Note: the PDK is modified. The flow below ran on IHP SG13G2 with a modified .lib file, in which the cells' delays, pin capacitances and power were randomly rescaled. The results are therefore not those of the original IHP SG13G2. The other PDK files (.lef, .gds, wire RC) are unchanged.

### src/rtl/gf2_div_pkg.sv
// Shared definitions for the bit-serial GF(2)[x] polynomial divider:
// FSM state type, default operand width and counter-width helper.
package gf2_div_pkg;

  localparam int GF2_DIV_N_DEFAULT = 117;

  typedef enum logic [2:0] {
    IDLE,
    NORM,
    DIV,
    DENORM,
    DONE
  } div_state_t;

  // Width of the shift / step counters for a dividend of m bits and divisor of n bits
  function automatic int cnt_w(input int m, input int n);
    return $clog2(m + n);
  endfunction

endpackage

### src/rtl/gf2_div_step.sv
// One long-division step over GF(2): shift the next dividend bit into the
// partial remainder and subtract (XOR) the normalized divisor when the
// leading coefficient is set.
module gf2_div_step
  import gf2_div_pkg::*;
#(
  parameter int N = GF2_DIV_N_DEFAULT
) (
  input  logic [N-2:0] r,
  input  logic         b,
  // low coefficients of the normalized divisor; its x^(N-1) term is always 1
  input  logic [N-2:0] d,
  output logic [N-2:0] r_next,
  output logic         qb
);

  logic [N-1:0] t;

  // form {r, b}, take the leading coefficient as the quotient bit, reduce
  always_comb begin
    t      = {r, b};
    qb     = t[N-1];
    r_next = t[N-2:0] ^ (qb ? d : '0);
  end

endmodule

### src/rtl/gf2_poly_div.sv
// Bit-serial GF(2)[x] divider: quotient and remainder of an M-bit dividend by
// an N-bit divisor, one division step per clock, start/done handshake.
// Optional macro GF2_DIV_QUOTIENT_EN: keeps the quotient register and port;
// without it the block is a pure reducer (remainder only, same latency).
module gf2_poly_div
  import gf2_div_pkg::*;
#(
  parameter int N = GF2_DIV_N_DEFAULT,
  parameter int M = 2 * N - 1
) (
  input  logic         clk,
  input  logic         rst_n,
  input  logic         start,
  input  logic [M-1:0] dividend,
  input  logic [N-1:0] divisor,
  output logic         busy,
  output logic         done,
`ifdef GF2_DIV_QUOTIENT_EN
  output logic [M-1:0] quotient,
`endif
  output logic [N-2:0] remainder,
  output logic         div_zero
);

  localparam int CW = cnt_w(M, N);

  div_state_t      state;
  logic [M-1:0]    a;          // dividend shift register, MSB fed first
  logic [N-1:0]    d;          // divisor, left-aligned during NORM
  logic [N-2:0]    r;          // partial remainder
  logic [CW-1:0]   s;          // normalization shift amount
  logic [CW-1:0]   c;          // remaining division steps minus one
  logic            zero_flag;
  logic [N-2:0]    r_next;
`ifdef GF2_DIV_QUOTIENT_EN
  logic [M-1:0]    q;
  logic            qb;
`else
  // quotient bit is not needed when only reducing
  logic            qb_unused;
`endif

  gf2_div_step #(
    .N (N)
  ) u_step (
    .r      (r),
    .b      (a[M-1]),
    .d      (d[N-2:0]),
    .r_next (r_next),
`ifdef GF2_DIV_QUOTIENT_EN
    .qb     (qb)
`else
    .qb     (qb_unused)
`endif
  );

  // control FSM, datapath registers and held result outputs
  always_ff @(posedge clk or negedge rst_n) begin
    if (!rst_n) begin
      state     <= IDLE;
      a         <= '0;
      d         <= '0;
      r         <= '0;
      s         <= '0;
      c         <= '0;
      zero_flag <= 1'b0;
      busy      <= 1'b0;
      done      <= 1'b0;
      remainder <= '0;
      div_zero  <= 1'b0;
`ifdef GF2_DIV_QUOTIENT_EN
      q         <= '0;
      quotient  <= '0;
`endif
    end else begin
      done <= 1'b0;
      case (state)
        IDLE: begin
          if (start) begin
            a         <= dividend;
            d         <= divisor;
            r         <= '0;
            s         <= '0;
            zero_flag <= 1'b0;
`ifdef GF2_DIV_QUOTIENT_EN
            q         <= '0;
`endif
            busy      <= 1'b1;
            state     <= NORM;
          end
        end
        NORM: begin
          if (d == '0) begin
            // zero divisor passes through DENORM with s==0, giving the
            // fixed two-edge latency for this case
            zero_flag <= 1'b1;
            r         <= '0;
`ifdef GF2_DIV_QUOTIENT_EN
            q         <= '0;
`endif
            state     <= DENORM;
          end else if (!d[N-1]) begin
            d <= {d[N-2:0], 1'b0};
            s <= s + CW'(1);
          end else begin
            c     <= s + CW'(M - 1);
            state <= DIV;
          end
        end
        DIV: begin
          // zeros shift in behind the dividend, so b becomes 0 once it is used up
          a <= {a[M-2:0], 1'b0};
          r <= r_next;
`ifdef GF2_DIV_QUOTIENT_EN
          q <= {q[M-2:0], qb};
`endif
          if (c == '0) state <= DENORM;
          else         c     <= c - CW'(1);
        end
        DENORM: begin
          if (s != '0) begin
            r <= r >> 1;
            s <= s - CW'(1);
          end else begin
            remainder <= r;
            div_zero  <= zero_flag;
`ifdef GF2_DIV_QUOTIENT_EN
            quotient  <= q;
`endif
            busy      <= 1'b0;
            done      <= 1'b1;
            state     <= DONE;
          end
        end
        DONE: begin
          state <= IDLE;
        end
        default: begin
          state <= IDLE;
        end
      endcase
    end
  end

endmodule

### config.mk
export PLATFORM = ihp-sg13g2
export DESIGN_NAME = gf2_poly_div
export DESIGN_NICKNAME = d
export VERILOG_FILES = /design/src/rtl/gf2_div_pkg.sv /design/src/rtl/gf2_div_step.sv /design/src/rtl/gf2_poly_div.sv
export SDC_FILE = /design/constraint.sdc
export NUM_CORES = 1
export LEC_CHECK = 0
export ABC_AREA = 1
export BUFFER_PORTS_ARGS = -buffer_cell sg13g2_buf_2
export CORE_UTILIZATION = 45
export CTS_CLUSTER_DIAMETER = 150
export CTS_CLUSTER_SIZE = 4
export DETAILED_ROUTE_END_ITERATION = 10
export HOLD_SLACK_MARGIN = 0.12
export LIB_FILES = /design/modified/sg13g2_stdcell_typ_1p20V_25C.lib
export PLACE_DENSITY_LB_ADDON = 0.3
export SYNTH_ARGS = -nofsm -noshare
export SYNTH_HDL_FRONTEND = slang
export SYNTH_HIERARCHICAL = 1
export SYNTH_SLANG_ARGS = --single-unit
### constraint.sdc
create_clock -name clk -period 2.1 [get_ports clk]
set_clock_uncertainty 0.2 [all_clocks]
set_input_delay 0.105 -clock clk [delete_from_list [all_inputs] [get_ports clk]]
set_output_delay 0.105 -clock clk [all_outputs]
set_load 0.05 [all_outputs]
### ihp-sg13g2_excerpts/config.mk
# From ihp-sg13g2/config.mk (excerpt)
# A value set with ?= is a default, which the design's own settings replace.
export DONT_USE_CELLS += \
sg13g2_lgcp_1 \
sg13g2_sighold \
sg13g2_slgcp_1 \
sg13g2_dfrbp_2
export IO_PLACER_V ?= Metal2
export IO_PLACER_H ?= Metal3
export CORE_MARGIN ?= 17.5
export PLACE_DENSITY ?= 0.65
export MIN_ROUTING_LAYER    ?= Metal2
export MAX_ROUTING_LAYER    ?= Metal5
### ihp-sg13g2_excerpts/tech.lef
# From ihp-sg13g2/lef/sg13g2_tech.lef (excerpt)
LAYER Metal2
  TYPE ROUTING ;
  DIRECTION VERTICAL ;
  PITCH 0.48 ;
  WIDTH 0.20 ;
END Metal2
LAYER Metal3
  TYPE ROUTING ;
  DIRECTION HORIZONTAL ;
  PITCH 0.42 ;
  WIDTH 0.20 ;
END Metal3
LAYER Metal4
  TYPE ROUTING ;
  DIRECTION VERTICAL ;
  PITCH 0.48 ;
  WIDTH 0.20 ;
END Metal4
LAYER Metal5
  TYPE ROUTING ;
  DIRECTION HORIZONTAL ;
  PITCH 0.42 ;
  WIDTH 0.20 ;
END Metal5
# From ihp-sg13g2/lef/sg13g2_stdcell.lef (excerpt)
SITE CoreSite
  CLASS CORE ;
  SIZE 0.48 BY 3.78 ;
END CoreSite
### ihp-sg13g2_excerpts/setRC.tcl
# From ihp-sg13g2/setRC.tcl (excerpt)
# Resistance in kohm and capacitance in pF, per um of wire. Final timing uses extracted values instead.
set_layer_rc -layer Metal2 -resistance 2.53519E-03 -capacitance 1.69121E-04
set_layer_rc -layer Metal3 -resistance 1.54329E-03 -capacitance 1.82832E-04
set_layer_rc -layer Metal4 -resistance 6.31424E-04 -capacitance 1.66454E-04
set_layer_rc -layer Metal5 -resistance 6.84051E-04 -capacitance 8.57431E-05
set_wire_rc -signal -resistance 2.07259E-03 -capacitance 1.73072E-04
set_wire_rc -clock -resistance 2.48603E-03 -capacitance 1.44812E-04
### ihp-sg13g2_excerpts/modified/cells.lib
/* Modified .lib (not the original IHP SG13G2 values) */
/* An excerpt, not the whole library; the values are the modified ones that the flow read. It holds,
   for a selection of cell families, the type with the most total area after synthesis (run 1). Some
   cells of the worst setup path after synthesis (run 1) are included. Some of that path's arcs have
   their delay table, with only the index points near the path's slews and loads. Where several
   tables fit an arc's edges, the slowest sets its delay; tables that set no delay on this path are
   left out. Further tables are examples, with their first few index points only. Everything else is
   left out. */
/* /design/modified/sg13g2_stdcell_typ_1p20V_25C.lib (modified) */
library (sg13g2_stdcell_typ_1p20V_25C) {
  delay_model : table_lookup;
  capacitive_load_unit (1,pf);
  leakage_power_unit : "1pW";
  time_unit : "1ns";
  voltage_unit : "1V";
  input_threshold_pct_fall : 50;
  input_threshold_pct_rise : 50;
  nom_voltage : 1.2;
  output_threshold_pct_fall : 50;
  output_threshold_pct_rise : 50;
  slew_lower_threshold_pct_fall : 20;
  slew_lower_threshold_pct_rise : 20;
  slew_upper_threshold_pct_fall : 80;
  slew_upper_threshold_pct_rise : 80;
  power_lut_template (POWER_7x7ds1) {
    variable_1 : input_transition_time;
    variable_2 : total_output_net_capacitance;
  }
  lu_table_template (TIMING_DELAY_7x7ds1) {
    variable_1 : input_net_transition;
    variable_2 : total_output_net_capacitance;
  }
  power_lut_template (passive_POWER_7x1ds1) {
    variable_1 : input_transition_time;
  }
  cell (sg13g2_a22oi_1) {
    area : 10.8486;
    cell_leakage_power : 183.302;
    pin (Y) {
      direction : "output";
      function : "!((A1*A2)+(B1*B2))";
      max_capacitance : 0.3;
      timing () {
        related_pin : "A1";
        timing_sense : negative_unate;
        timing_type : combinational;
        cell_rise (TIMING_DELAY_7x7ds1) {
          index_1 ("0.0186, 0.0966, 0.174");
          index_2 ("0.001, 0.0234, 0.039");
          values ( \
            "0.0465048, 0.159573, 0.237137", \
            "0.0705441, 0.188216, 0.266101", \
            "0.0848394, 0.212058, 0.29064" \
          );
        }
      }
    }
    pin (A1) {
      direction : "input";
      capacitance : 0.0026691;
    }
    pin (A2) {
      direction : "input";
      capacitance : 0.00266229;
    }
    pin (B1) {
      direction : "input";
      capacitance : 0.00261257;
    }
    pin (B2) {
      direction : "input";
      capacitance : 0.00259324;
    }
  }
  cell (sg13g2_and3_1) {
    area : 12.7008;
    cell_leakage_power : 120.263;
    pin (X) {
      direction : "output";
      function : "(A*B*C)";
      max_capacitance : 0.3;
      timing () {
        related_pin : "A";
        timing_sense : positive_unate;
        timing_type : combinational;
        cell_rise (TIMING_DELAY_7x7ds1) {
          index_1 ("0.0186, 0.0966, 0.174");
          index_2 ("0.001, 0.0234, 0.039");
          values ( \
            "0.0755163, 0.139027, 0.175956", \
            "0.102228, 0.166167, 0.203338", \
            "0.121673, 0.186902, 0.224091" \
          );
        }
      }
    }
    pin (A) {
      direction : "input";
      capacitance : 0.00172429;
    }
    pin (B) {
      direction : "input";
      capacitance : 0.0017098;
    }
    pin (C) {
      direction : "input";
      capacitance : 0.00171529;
    }
  }
  cell (sg13g2_buf_1) {
    area : 7.2576;
    cell_leakage_power : 103.698;
    pin (X) {
      direction : "output";
      function : "A";
      max_capacitance : 0.3;
    }
    pin (A) {
      direction : "input";
      capacitance : 0.00196915;
    }
  }
  cell (sg13g2_buf_8) {
    area : 23.5872;
    pin (X) {
      direction : "output";
      function : "A";
      max_capacitance : 2.4;
      timing () {
        related_pin : "A";
        timing_sense : positive_unate;
        timing_type : combinational;
        cell_rise (TIMING_DELAY_7x7ds1) {
          index_1 ("0.0186, 0.0966");
          index_2 ("0.001, 0.1872");
          values ( \
            "0.0374332, 0.0862364", \
            "0.0627646, 0.112356" \
          );
        }
      }
    }
    pin (A) {
      direction : "input";
      capacitance : 0.00745223;
    }
  }
  cell (sg13g2_dfrbpq_1) {
    area : 48.9888;
    cell_leakage_power : 888.298;
    pin (Q) {
      direction : "output";
      function : "IQ";
      max_capacitance : 0.3;
      timing () {
        related_pin : "CLK";
        timing_sense : non_unate;
        timing_type : rising_edge;
        cell_fall (TIMING_DELAY_7x7ds1) {
          index_1 ("0.0186, 0.0966");
          index_2 ("0.001, 0.0234");
          values ( \
            "0.0786854, 0.10665", \
            "0.0978659, 0.125895" \
          );
        }
      }
    }
    pin (CLK) {
      direction : "input";
      capacitance : 0.00238192;
      internal_power () {
        rise_power (passive_POWER_7x1ds1) {
          index_1 ("0.0186, 0.0966");
          values ( \
            "0.00927931, 0.00895482" \
          );
        }
      }
    }
    pin (D) {
      direction : "input";
      capacitance : 0.00122087;
    }
    pin (RESET_B) {
      direction : "input";
      capacitance : 0.00437453;
    }
    ff (IQ,IQN) {
      clear : "RESET_B'";
      clocked_on : "CLK";
      next_state : "D";
    }
  }
  cell (sg13g2_inv_1) {
    area : 5.4432;
    cell_leakage_power : 59.853;
    pin (Y) {
      direction : "output";
      function : "!(A)";
      max_capacitance : 0.3;
      timing () {
        related_pin : "A";
        timing_sense : negative_unate;
        timing_type : combinational;
        cell_rise (TIMING_DELAY_7x7ds1) {
          index_1 ("0.0186, 0.0966");
          index_2 ("0.001, 0.0234");
          values ( \
            "0.0158348, 0.0653706", \
            "0.0306717, 0.0980818" \
          );
        }
      }
    }
    pin (A) {
      direction : "input";
      capacitance : 0.00217926;
    }
  }
  cell (sg13g2_mux2_1) {
    area : 18.144;
    cell_leakage_power : 305.46;
    pin (X) {
      direction : "output";
      function : "(!S*A0)+(S*A1)";
      max_capacitance : 0.3;
      timing () {
        related_pin : "S";
        timing_sense : negative_unate;
        timing_type : combinational;
        when : "(A0 * !A1)";
        cell_rise (TIMING_DELAY_7x7ds1) {
          index_1 ("0.0186, 0.0966, 0.174");
          index_2 ("0.001, 0.0234");
          values ( \
            "0.0693372, 0.110882", \
            "0.0893178, 0.130925", \
            "0.101744, 0.143336" \
          );
        }
      }
    }
    pin (A0) {
      direction : "input";
      capacitance : 0.00186297;
    }
    pin (A1) {
      direction : "input";
      capacitance : 0.00193269;
    }
    pin (S) {
      direction : "input";
      capacitance : 0.00338371;
    }
  }
  cell (sg13g2_nand2_1) {
    area : 7.2576;
    cell_leakage_power : 82.8705;
    pin (Y) {
      direction : "output";
      function : "!(A*B)";
      max_capacitance : 0.3;
      internal_power () {
        related_pin : "B";
        rise_power (POWER_7x7ds1) {
          index_1 ("0.0186, 0.0966, 0.174");
          index_2 ("0.001, 0.0234, 0.039");
          values ( \
            "0.00234014, 0.00251714, 0.00248753", \
            "0.00215713, 0.00235383, 0.00236007", \
            "0.0022967, 0.00227985, 0.00232437" \
          );
        }
      }
    }
    pin (A) {
      direction : "input";
      capacitance : 0.00225103;
    }
    pin (B) {
      direction : "input";
      capacitance : 0.00232293;
    }
  }
  cell (sg13g2_nand2_2) {
    area : 10.8864;
    pin (Y) {
      direction : "output";
      function : "!(A*B)";
      max_capacitance : 0.6;
      timing () {
        related_pin : "A";
        timing_sense : negative_unate;
        timing_type : combinational;
        cell_fall (TIMING_DELAY_7x7ds1) {
          index_1 ("0.0186, 0.0966");
          index_2 ("0.001, 0.0468");
          values ( \
            "0.0252607, 0.116923", \
            "0.0442844, 0.154595" \
          );
        }
      }
    }
    pin (A) {
      direction : "input";
      capacitance : 0.00436146;
    }
    pin (B) {
      direction : "input";
      capacitance : 0.00445624;
    }
  }
  cell (sg13g2_nor2_1) {
    area : 7.2576;
    cell_leakage_power : 116.093;
    pin (Y) {
      direction : "output";
      function : "!(A+B)";
      max_capacitance : 0.3;
    }
    pin (A) {
      direction : "input";
      capacitance : 0.00231092;
    }
    pin (B) {
      direction : "input";
      capacitance : 0.00221849;
    }
  }
  cell (sg13g2_nor2_2) {
    area : 10.8864;
    pin (Y) {
      direction : "output";
      function : "!(A+B)";
      max_capacitance : 0.3;
      timing () {
        related_pin : "B";
        timing_sense : negative_unate;
        timing_type : combinational;
        cell_rise (TIMING_DELAY_7x7ds1) {
          index_1 ("0.0186, 0.0966, 0.174");
          index_2 ("0.001, 0.0234");
          values ( \
            "0.0264018, 0.0844196", \
            "0.0438472, 0.113256", \
            "0.0528241, 0.137371" \
          );
        }
      }
    }
    pin (A) {
      direction : "input";
      capacitance : 0.00441052;
    }
    pin (B) {
      direction : "input";
      capacitance : 0.00425928;
    }
  }
  cell (sg13g2_o21ai_1) {
    area : 9.072;
    cell_leakage_power : 202.624;
    pin (Y) {
      direction : "output";
      function : "!((A1+A2)*B1)";
      max_capacitance : 0.3;
      timing () {
        related_pin : "A2";
        timing_sense : negative_unate;
        timing_type : combinational;
        cell_rise (TIMING_DELAY_7x7ds1) {
          index_1 ("0.0186, 0.0966, 0.174");
          index_2 ("0.001, 0.0234");
          values ( \
            "0.0304116, 0.112509", \
            "0.0457066, 0.131036", \
            "0.0564418, 0.149133" \
          );
        }
      }
      internal_power () {
        related_pin : "B1";
        rise_power (POWER_7x7ds1) {
          index_1 ("0.0186, 0.0966");
          index_2 ("0.001, 0.0234, 0.039");
          values ( \
            "0.0019678, 0.00256453, 0.00255567", \
            "0.00178959, 0.00229028, 0.00233556" \
          );
        }
      }
    }
    pin (A1) {
      direction : "input";
      capacitance : 0.00279839;
    }
    pin (A2) {
      direction : "input";
      capacitance : 0.0027727;
    }
    pin (B1) {
      direction : "input";
      capacitance : 0.00266399;
    }
  }
  cell (sg13g2_xnor2_1) {
    area : 14.5152;
    cell_leakage_power : 282.412;
    pin (Y) {
      direction : "output";
      function : "!(A^B)";
      max_capacitance : 0.3;
      timing () {
        related_pin : "A";
        timing_sense : non_unate;
        timing_type : combinational;
        cell_rise (TIMING_DELAY_7x7ds1) {
          index_1 ("0.0186, 0.0966, 0.174");
          index_2 ("0.001, 0.0234, 0.039");
          values ( \
            "0.0337256, 0.115577, 0.171335", \
            "0.0508014, 0.135521, 0.191505", \
            "0.0614093, 0.152748, 0.209215" \
          );
        }
      }
    }
    pin (A) {
      direction : "input";
      capacitance : 0.00416012;
    }
    pin (B) {
      direction : "input";
      capacitance : 0.00376535;
    }
  }
}
# results with the modified .lib
# == Cells and area after synthesis (run 1), for the excerpt's cell types ==
# synth_cells_by_type
cell,count,total_area_um2
dfrbpq_1,607,29736.2
o21ai_1,860,7801.9
nand2_1,689,5000.5
mux2_1,118,2141.0
xnor2_1,132,1916.0
a22oi_1,117,1269.3
nand2_2,87,947.1
buf_1,120,870.9
inv_1,154,838.3
buf_8,29,684.0
nor2_1,81,587.9
nor2_2,12,130.6
and3_1,1,12.7
types not in the excerpt (15),393,4472.5
all cells,3400,56408.9

# == Cell delays on the worst setup path before layout (run 1) ==
# Ideal clock, no wire load.
# synth_launch
kind,reg-to-reg
launch_clock_arrival_ns,0.0000
# synth_arcs
cell,pins,edges,input_transition_ns,fanout,load_cap_pF,arc_delay_ns
dfrbpq_1,CLK -> Q,rise -> fall,0.0000,1,0.0073,0.0820
buf_8,A -> X,fall -> fall,0.0166,4,0.0135,0.0446
nor3_2,A -> Y,fall -> rise,0.0138,2,0.0067,0.0798
nand2_2,A -> Y,rise -> fall,0.0663,3,0.0090,0.0549
nor2_2,B -> Y,fall -> rise,0.0429,2,0.0066,0.0474
nand2_2,A -> Y,rise -> fall,0.0421,4,0.0131,0.0567
nor2_2,B -> Y,fall -> rise,0.0494,1,0.0044,0.0429
nand2_2,A -> Y,rise -> fall,0.0358,3,0.0076,0.0432
o21ai_1,A2 -> Y,fall -> rise,0.0345,1,0.0076,0.0578
buf_8,A -> X,rise -> rise,0.0583,4,0.0144,0.0538
nand2_2,A -> Y,rise -> fall,0.0152,1,0.0073,0.0370
buf_8,A -> X,fall -> fall,0.0314,6,0.0256,0.0521
buf_16,A -> X,fall -> fall,0.0171,10,0.0264,0.0448
mux2_1,S -> X,fall -> rise,0.0140,1,0.0012,0.0686
# synth_path_end
t_arrival_ns,0.7655
required_ns,1.8417
slack_ns,1.0762

# results with the modified .lib
==> impl_results.md, run 1 <==
- Max-fanout violation count: 1
- Maximum VDD drop: about 41 mV
- Number of iterations in the first detailed-routing pass: 5
- Status: finished with violations
- CP endpoint kind: register
- Crit share post-route: 1.01
- Post-CTS setup buffers: 0
- Clock tree buffer depth: 4
- Placed cell count: a little over 4000
- Iteration-0 DRC count of the detailed router: ~5000
- Layout Nets: ~6500
- Tap cells: 0
- Vias/cell: between 6 and 7
- H-tree Lvls: 5
- Critical path required time: 2080 ps
- WL/cell: about 36 µm
- Largest net degree at the start of global routing: 17
- Routed vias: between 40000 and 50000
- Starting Density: 0.454
- Die area: about 0.15 mm²
- Sink Count: 607
- Setup Crit Path Kind: reg2reg
- CTS root buffer: buf_16
- Max_slew headroom: 0.855
- First-pass GRT wire length: between 200 and 250 mm
- Final wirelength: approximately 220 mm
- Cell area after layout: 0.101 mm²
- Worst skew pair latency: ~250 ps
- Final setup margin: -29.8 ps
- Worst-margin pin slew: roughly 360 ps
- P&R area growth vs syn: 78.8%
- Die outline height: ~400 µm
- Tot GR Track Use: 0.135
- Leak Pwr: 3230 nW
- Final Hold Vio Count: 0
- Remaining routing DRC violations: 0
- Core Util, Final: 0.811
- Total gr overflow: 0
- Min Tclk post-route: around 2100 ps
- Vias in the first global route: between 30000 and 40000
- Worst-path fanout max: 8
- Syn Area/Cell: 16.6 µm²
- Startpoint Class: register
- Final non-filler cell total: 6173
- Worst min path class: reg2reg
- Mapped Nets: ~3800
- Ys Warns: 4
- Area of the core: between 0.1 and 0.15 mm²
- Final Max Tran Viols: 0
- CTS Buf Count: 201
- Netlist Area Pre-Place: between 0.05 and 0.06 mm²
- Synth Instances: ~3400
- Floorplan row count: 93
- Max_cap viols: 0
- IO Count: ~470
- Initial antenna violation count: 2
- HPWL Detailed: 91.6 mm
- Power Dens Cells: 642 mW/mm²
- Share of layout cells above drive strength 1: 0.130
- # fillers: between 3000 and 4000
- WP data arrival: around 2100 ps
- CTS tree: built
- Die width: between 300 and 400 µm
- Failing checks: max-fanout violations, negative setup slack
- Final GP Congestion: between 0.5 and 0.6
- F_max: between 0.4 and 0.5 GHz
- Dpl cell area: 0.0607 mm²
- Reg clk slew, reported paths: 10 ps
- Final setup fails: 1
- IO buf count: approximately 470
- Final ANT Viol Nets: 0
-- critical path, cell delays in order (launching register included) --
cell	delay, ps
dfrbpq_1	90
nor2_1	160
inv_1	60
nor2_1	140
nand2_1	360
buf_1	180
buf_1	100
buf_1	90
o21ai_1	60
dlygate4sd3_1	270
nand2_1	70
o21ai_1	30
dlygate4sd3_1	270
-- area by class of cell --
type                       count  area, µm²  share of cell area
timing repair buffer        2832      38500               0.381
sequential                   607      29700               0.295
multi-input combinational   2364      22300               0.221
clock buffer                 210       9490              0.0941
inverter                     159        875             0.00867
antenna                        1       5.44           0.0000540
-- per-stage QoR --
stage / worst slack (ps) / total power, mW / hold WS [ps] / setup TNS [ps]
after global placement: 633 / 30.7 / -59.1 / 0
after global routing: -161 / 66.9 / 128 / -2540
after detailed placement: 592 / 31.0 / -57.0 / 0
after floorplan: 1080 / 29.2 / -61.0 / 0
after CTS: 220 / 55.5 / -245 / 0
final: -29.8 / 64.7 / 97.0 / -29.8
-- what timing repair did --
action / in CTS / in global routing
gates resized for setup: 0 / 1
setup endpoints to repair: 0 / 11
hold buffers: 863 / 1015
endpoints found under the hold margin: 734 / 500
-- registers in the layout, summed over array words and instances, names as in the netlist --
| signal | count |
|---|---|
| busy | 1 |
| div_zero | 1 |
| zero_flag | 1 |
| state | 3 |
| s | 9 |
| r | 116 |
| done | 1 |
| a | 233 |
| d | 117 |
| remainder | 116 |
| c | 9 |
-- per-layer routing --
| layer | up-vias | wire [µm] | GRT usage |
|---|---|---|---|
| Metal3 | 3805 | 77900 | 0.185 |
| Metal1 | 17300 | - | - |
| Metal5 | - | 1170 | 0.00196 |
| Metal2 | 19800 | 108000 | 0.350 |
| Metal4 | 84 | 35800 | 0.0214 |
-- worst paths after layout --
| kind | cells past startpoint | slack (ps) | start | endpoint |
|---|---|---|---|---|
| max | 12 | -30 | state[2] | d[47] |
| min | 4 | 100 | s[4] | s[4] |
| max reg2reg | 12 | -30 | state[2] | d[47] |
| min reg2reg | 4 | 100 | s[4] | s[4] |
| max in group asynchronous | 8 | 590 | rst_n | remainder[50] |
| min in group asynchronous | 3 | 180 | rst_n | remainder[70] |
-- power breakdown --
| part | internal (mW) | switching (mW) |
|---|---|---|
| clock network | 13.6 | 5.16 |
| logic | 15.0 | 11.8 |
| registers | 17.6 | 1.57 |
| total | 46.2 | 18.5 |
-- cells in the final DEF (no fill, tap or decap), drive strengths merged --
cell,count
nor4,1
xnor2,132
dfrbpq,607
nand4,2
buf,1164
a22oi,117
and3,1
mux2,118
nand3,10
inv,159
o21ai,860
nand2b,235
and2,1
xor2,2
antennanp,1
nor2,93
a21oi,5
nor2b,5
nor3,6
dlygate4sd3,1878
nand2,776
(Power assumes the default switching activity.)
==> run 2: changes to the inputs <==
Settings changed: CORE_ASPECT_RATIO from default to 1.5.
# results with the modified .lib
==> run 2 against run 1 <==
Net effect: critical path type unchanged; largest power group unchanged; register-to-register slack barely moved; highest routed layer unchanged; flip-flop and latch count did not move; largest cell class unchanged; critical path depth rose by 3; critical endpoint is now d[111]; cell count barely moved; clock power barely moved; the flow still finishes with violations (max-fanout violations, negative setup slack); die area rose by 0.34%.
==> impl_results.md, run 2 (synthesis results as in run 1) <==
- Min Tclk post-route: between 2000 and 2500 ps
- Vias in the first global route: 31800
- Final setup fails: 5
- Worst-margin pin slew: around 360 ps
- Max reg flops: between 200 and 250
- Share of layout cells above drive strength 1: 0.129
- Startpoint Class: register
- Sink Count: 607
- Maximum VDD drop: between 20 and 25 mV
- Post-CTS setup buffers: 0
- Metal2 usage: 0.363
- Remaining routing DRC violations: 0
- Most common cell after layout, fill and taps aside: dlygate4sd3_1
- Failing checks: max-fanout violations, negative setup slack
- Metal4 usage in global routing: 0.0363
- R2R Path End: d[111]
- Routed Metal3 length: approximately 82 mm
- Total gr overflow: 0
- Vias/cell: around 6.8
- Die area: between 0.15 and 0.2 mm²
- Area of the multi-input gates: approximately 0.022 mm²
- Leak Pwr: around 3200 nW
- Initial antenna violation count: 0
- Setup Crit Path Kind: reg2reg
- Hold path endpoint: s[5]
- IO buf count: between 400 and 500
- IO Count: between 400 and 500
- Most frequent cells in the layout: dlygate4sd3_1 (1885), o21ai_1 (860), nand2_1 (688)
- Worst-path fanout max: 8
- Largest regs: a: 233 flops, d: 117 flops
- Metal2 wire length: 108 mm
- Ant. Diodes: 0
- Power Dens Cells: 651 mW/mm²
- First-pass GRT wire length: 249 mm
- CTS root buffer: buf_16
- CP endpoint kind: register
- Hold WS: between 100 and 150 ps
- Most flops, register: a
- Metal3 GRT Util: 0.190
- FF-to-FF path depth: 15
- Placed cell count: 4073
- CTS tree: built
- Max-fanout violation count: 1
- Crit share post-route: 1.01
- Most used routing layer in global routing: Metal2
- Wire length on Metal4: between 40 and 50 mm
- Die width: between 300 and 400 µm
- F_max: around 0.47 GHz
- Final non-filler cell total: a little over 6000
- CTS Buf Count: 201
- Floorplan row count: 114
- Area of the core: roughly 0.12 mm²
- Die outline height: around 470 µm
- Reg clk slew, reported paths: around 10 ps
- Tot GR Track Use: 0.142
- Number of iterations in the first detailed-routing pass: 5
- HPWL Detailed: 93.9 mm
- Layout Nets: between 6000 and 7000
- WP data arrival: ~2100 ps
- Critical path origin: state[1]
- Tap cells: 0
- Hold path start: s[5]
- Critical path required time: approximately 2100 ps
- Reg2reg start: state[1]
- Iteration-0 DRC count of the detailed router: roughly 5300
- Max_cap viols: 0
- Setup_tns: -54.4 ps
- Final GP Congestion: 0.569
- Register area: roughly 0.030 mm²
- # fillers: 3477
- Status: finished with violations
- H-tree Lvls: 5
- Worst skew pair latency: 250 ps
- Worst min path class: reg2reg
- Final ANT Viol Nets: 0
- Final Hold Vio Count: 0
- Starting Density: 0.454
- Core Util, Final: 0.811
- WL/cell: about 38 µm
- P&R area growth vs syn: 78.8%
- Final setup margin: -20.5 ps
- Clock tree buffer depth: 4
- Routed vias: around 42000
- Final wirelength: between 200 and 250 mm
- Largest net degree at the start of global routing: 17
- Final Max Tran Viols: 0
- Reg2reg setup slack: -20 ps
- Hold Path Depth: 4
- Max_slew headroom: 0.858
[run 2: worst max-delay path by stage]
stage | endpoint | slack (ps)
floorplan | c[2] | 1080
global placement | d[105] | 520
detailed placement | d[104] | 500
CTS | a[108] | 160
global route | d[98] | -80
finish | d[111] | -20
[run 2: timing repair]
| action | CTS | global route |
|---|---|---|
| setup endpoints to repair | 0 | 59 |
| hold endpoints to repair | 739 | 495 |
| hold buffers | 859 | 1026 |
| gates resized for setup | 0 | 2 |
[run 2: per-stage QoR]
stage | instance area, µm² | worst slack [ps] | total power, mW
after floorplan | 56400 | 1080 | 29.2
after global placement | 60600 | 516 | 30.8
after detailed placement | 60600 | 497 | 31.1
after CTS | 84100 | 158 | 55.5
after global routing | 101000 | -77.7 | 67.6
final | 101000 | -20.5 | 65.7
[run 2: final cells by class]
cell class | count | share of cell area
repair buffers | 2828 | 0.382
flip-flops and latches | 607 | 0.295
inverters | 159 | 0.00867
multi-input cells | 2364 | 0.221
clock buffers | 210 | 0.0941
[run 2: critical path, cell delays in order, from the launching register on]
cell	delay [ps]
dfrbpq_1	100
nor2_1	150
inv_1	70
nor2_1	190
inv_2	90
buf_1	130
buf_1	110
buf_1	100
buf_1	120
buf_1	100
nand2_1	60
o21ai_1	30
dlygate4sd3_1	260
nand2_1	60
o21ai_1	30
dlygate4sd3_1	260
[run 2: report_power, final]
group,switching (mW),internal [mW]
clock network,5.29,13.6
logic,12.5,15.0
registers,1.75,17.6
total,19.5,46.2
[run 2: routing by layer]
layer	part of all wire	vias up
Metal1	-	17300
Metal5	0.0023	-
Metal4	0.19	114
Metal3	0.35	4608
Metal2	0.46	20200
==> run 3: changes to the inputs <==
Settings changed: PLACE_DENSITY_LB_ADDON 0.3 to 0.25.
# results with the modified .lib
==> run 3 against run 2 <==
Net effect: the flow finishes with violations (max-fanout violations); die area did not move; design area increased by 0.13%; clock power barely moved.
==> impl_results.md, run 3 (synthesis results as in run 1) <==
- Status: finished with violations
- Failing checks: max-fanout violations
- Worst-path fanout max: 7
- Max reg flops: ~230
- Initial antenna violation count: 5
- CTS root buffer: buf_16
- Power share of the sequential group: 0.295
- Final wirelength: 230 mm
- Final setup margin: approximately 17 ps
- Number of iterations in the first detailed-routing pass: 5
- Final Hold Vio Count: 0
- Power Dens Cells: between 600 and 700 mW/mm²
- Tap cells: 0
- Critical path origin: state[2]
- Min Tclk post-route: around 2100 ps
- Leak Pwr: between 3000 and 4000 nW
- Setup Crit Path Kind: reg2reg
- Routed vias: 41300
- Tot Pwr: about 65 mW
- Reg clk slew, reported paths: about 10 ps
- IO buf count: ~470
- Largest net degree at the start of global routing: 17
- Sink Count: around 600
- Vias in the first global route: around 31000
- Final ANT Viol Nets: 0
- HPWL Detailed: between 90 and 100 mm
- Vias/cell: around 6.7
- WL/cell: 37.1 µm
- Final GP Congestion: 0.581
- Share of layout cells above drive strength 1: 0.131
- Iteration-0 DRC count of the detailed router: between 4000 and 5000
- F_max: roughly 0.48 GHz
- Layout Nets: about 6500
- Crit share post-route: 0.992
- Die area: roughly 0.15 mm²
- Max_cap viols: 0
- Starting Density: 0.454
- Most flops, register: a
- Final setup fails: 0
- Worst-path cell chain: nor2_1 -> inv_1 -> nor2_1 -> nand2_2 -> buf_2 -> buf_1 -> buf_1 -> buf_1 -> o21ai_1 -> dlygate4sd3_1 -> nand2_2 -> dlygate4sd3_1 -> o21ai_1 -> dlygate4sd3_1
- Crit path largest cell delay: around 260 ps
- DP Worst Slack: around 530 ps
- Area of the core: about 0.12 mm²
- Max-fanout violation count: 2
- Largest regs: a: 233 flops, d: 117 flops
- Slowest CP cell: dlygate4sd3_1
- IO Count: roughly 470
- Logic pwr share: 0.417
- CP endpoint kind: register
- Worst-margin pin slew: about 260 ps
- P&R area growth vs syn: 79.1%
- Most common cell after layout, fill and taps aside: dlygate4sd3_1
- First-pass GRT wire length: 241 mm
- Maximum VDD drop: between 20 and 30 mV
- Total gr overflow: 0
- Clock tree buffer depth: 4
- Remaining routing DRC violations: 0
- CTS Buf Count: 201
- Die width: approximately 320 µm
- Hold path start: state[0]
- Max_slew headroom: 0.898
- Final Max Tran Viols: 0
- Startpoint Class: register
- Net switching power: around 19 mW
- WP data arrival: a little over 2000 ps
- Switching share of power: 0.294
- Die outline height: around 470 µm
- Internal power: 46.2 mW
- Worst skew pair latency: 250 ps
- Most frequent cells in the layout: dlygate4sd3_1 (1886), o21ai_1 (860), nand2_1 (688)
- H-tree Lvls: 5
- Reg2reg start: state[2]
- Tot GR Track Use: 0.137
- Clock power frac: 0.288
- Floorplan row count: approximately 110
- Critical path required time: around 2100 ps
- CTS tree: built
- # fillers: around 3600
- Worst min path class: reg2reg
[run 3: changes by cell type in the layout (fill, tap and decap cells not counted), sizes merged]
cell / delta
antennanp: +10
dlygate4sd3: +1
buf: +6
[run 3: per-layer routing]
layer,part of all wire,up-vias,track usage,wire length (µm)
Metal5,0.0027,-,0,628
Metal4,0.17,102,0.0254,39700
Metal3,0.35,4016,0.186,81200
Metal2,0.47,19800,0.354,108000
Metal1,-,17400,-,-
[run 3: area by class of cell]
cell class,instances,area [µm²],area share
clock buffers,210,9490,0.0940
diodes,10,54.4,0.000539
repair buffers,2835,38600,0.382
flip-flops and latches,607,29700,0.294
multi-input cells,2364,22300,0.221
inverters,159,875,0.00866
[run 3: power groups by stage]
stage / registers [mW] / logic, mW / clock network [mW]
after floorplan: 18.4 / 10.8 / 0
after global placement: 18.7 / 12.2 / 0
after detailed placement: 18.7 / 12.4 / 0
after CTS: 18.7 / 18.7 / 18.2
after global routing: 19.5 / 28.7 / 19.3
final: 19.3 / 27.3 / 18.8
[run 3: worst paths after layout]
kind | to | slack (ps) | cells past startpoint
min in group asynchronous | a[96] | 220 | 3
hold / removal | zero_flag | 50 | 4
setup / recovery | d[76] | 20 | 14
max in group asynchronous | a[84] | 480 | 8
hold reg to reg | zero_flag | 50 | 4
setup reg to reg | d[76] | 20 | 14
[run 3: through the flow]
step,hold WS (ps),instances,setup TNS (ps),instance area (µm²),util
floorplan,-61.0,3399,0,56400,-
global placement,-58.5,4074,0,60600,0.488
detailed placement,-57.6,4074,0,60600,0.488
CTS,-251,5145,0,84200,0.677
global route,85.8,6185,-409,101000,0.812
finish,54.2,6185,0,101000,0.812
[run 3: worst max-delay path: cells and delay by family, from the launching register on]
kind,cells,cell delay [ps]
buf+inv,8,1210
flops,1,90
compound gates,2,80
simple gates,4,450
[run 3: timing repair]
action                                  CTS  global route
endpoints found under the setup margin    0            14
hold buffers                            861          1025
endpoints found under the hold margin   716           583
resized for setup                         0             2
setup buffers                             0             5
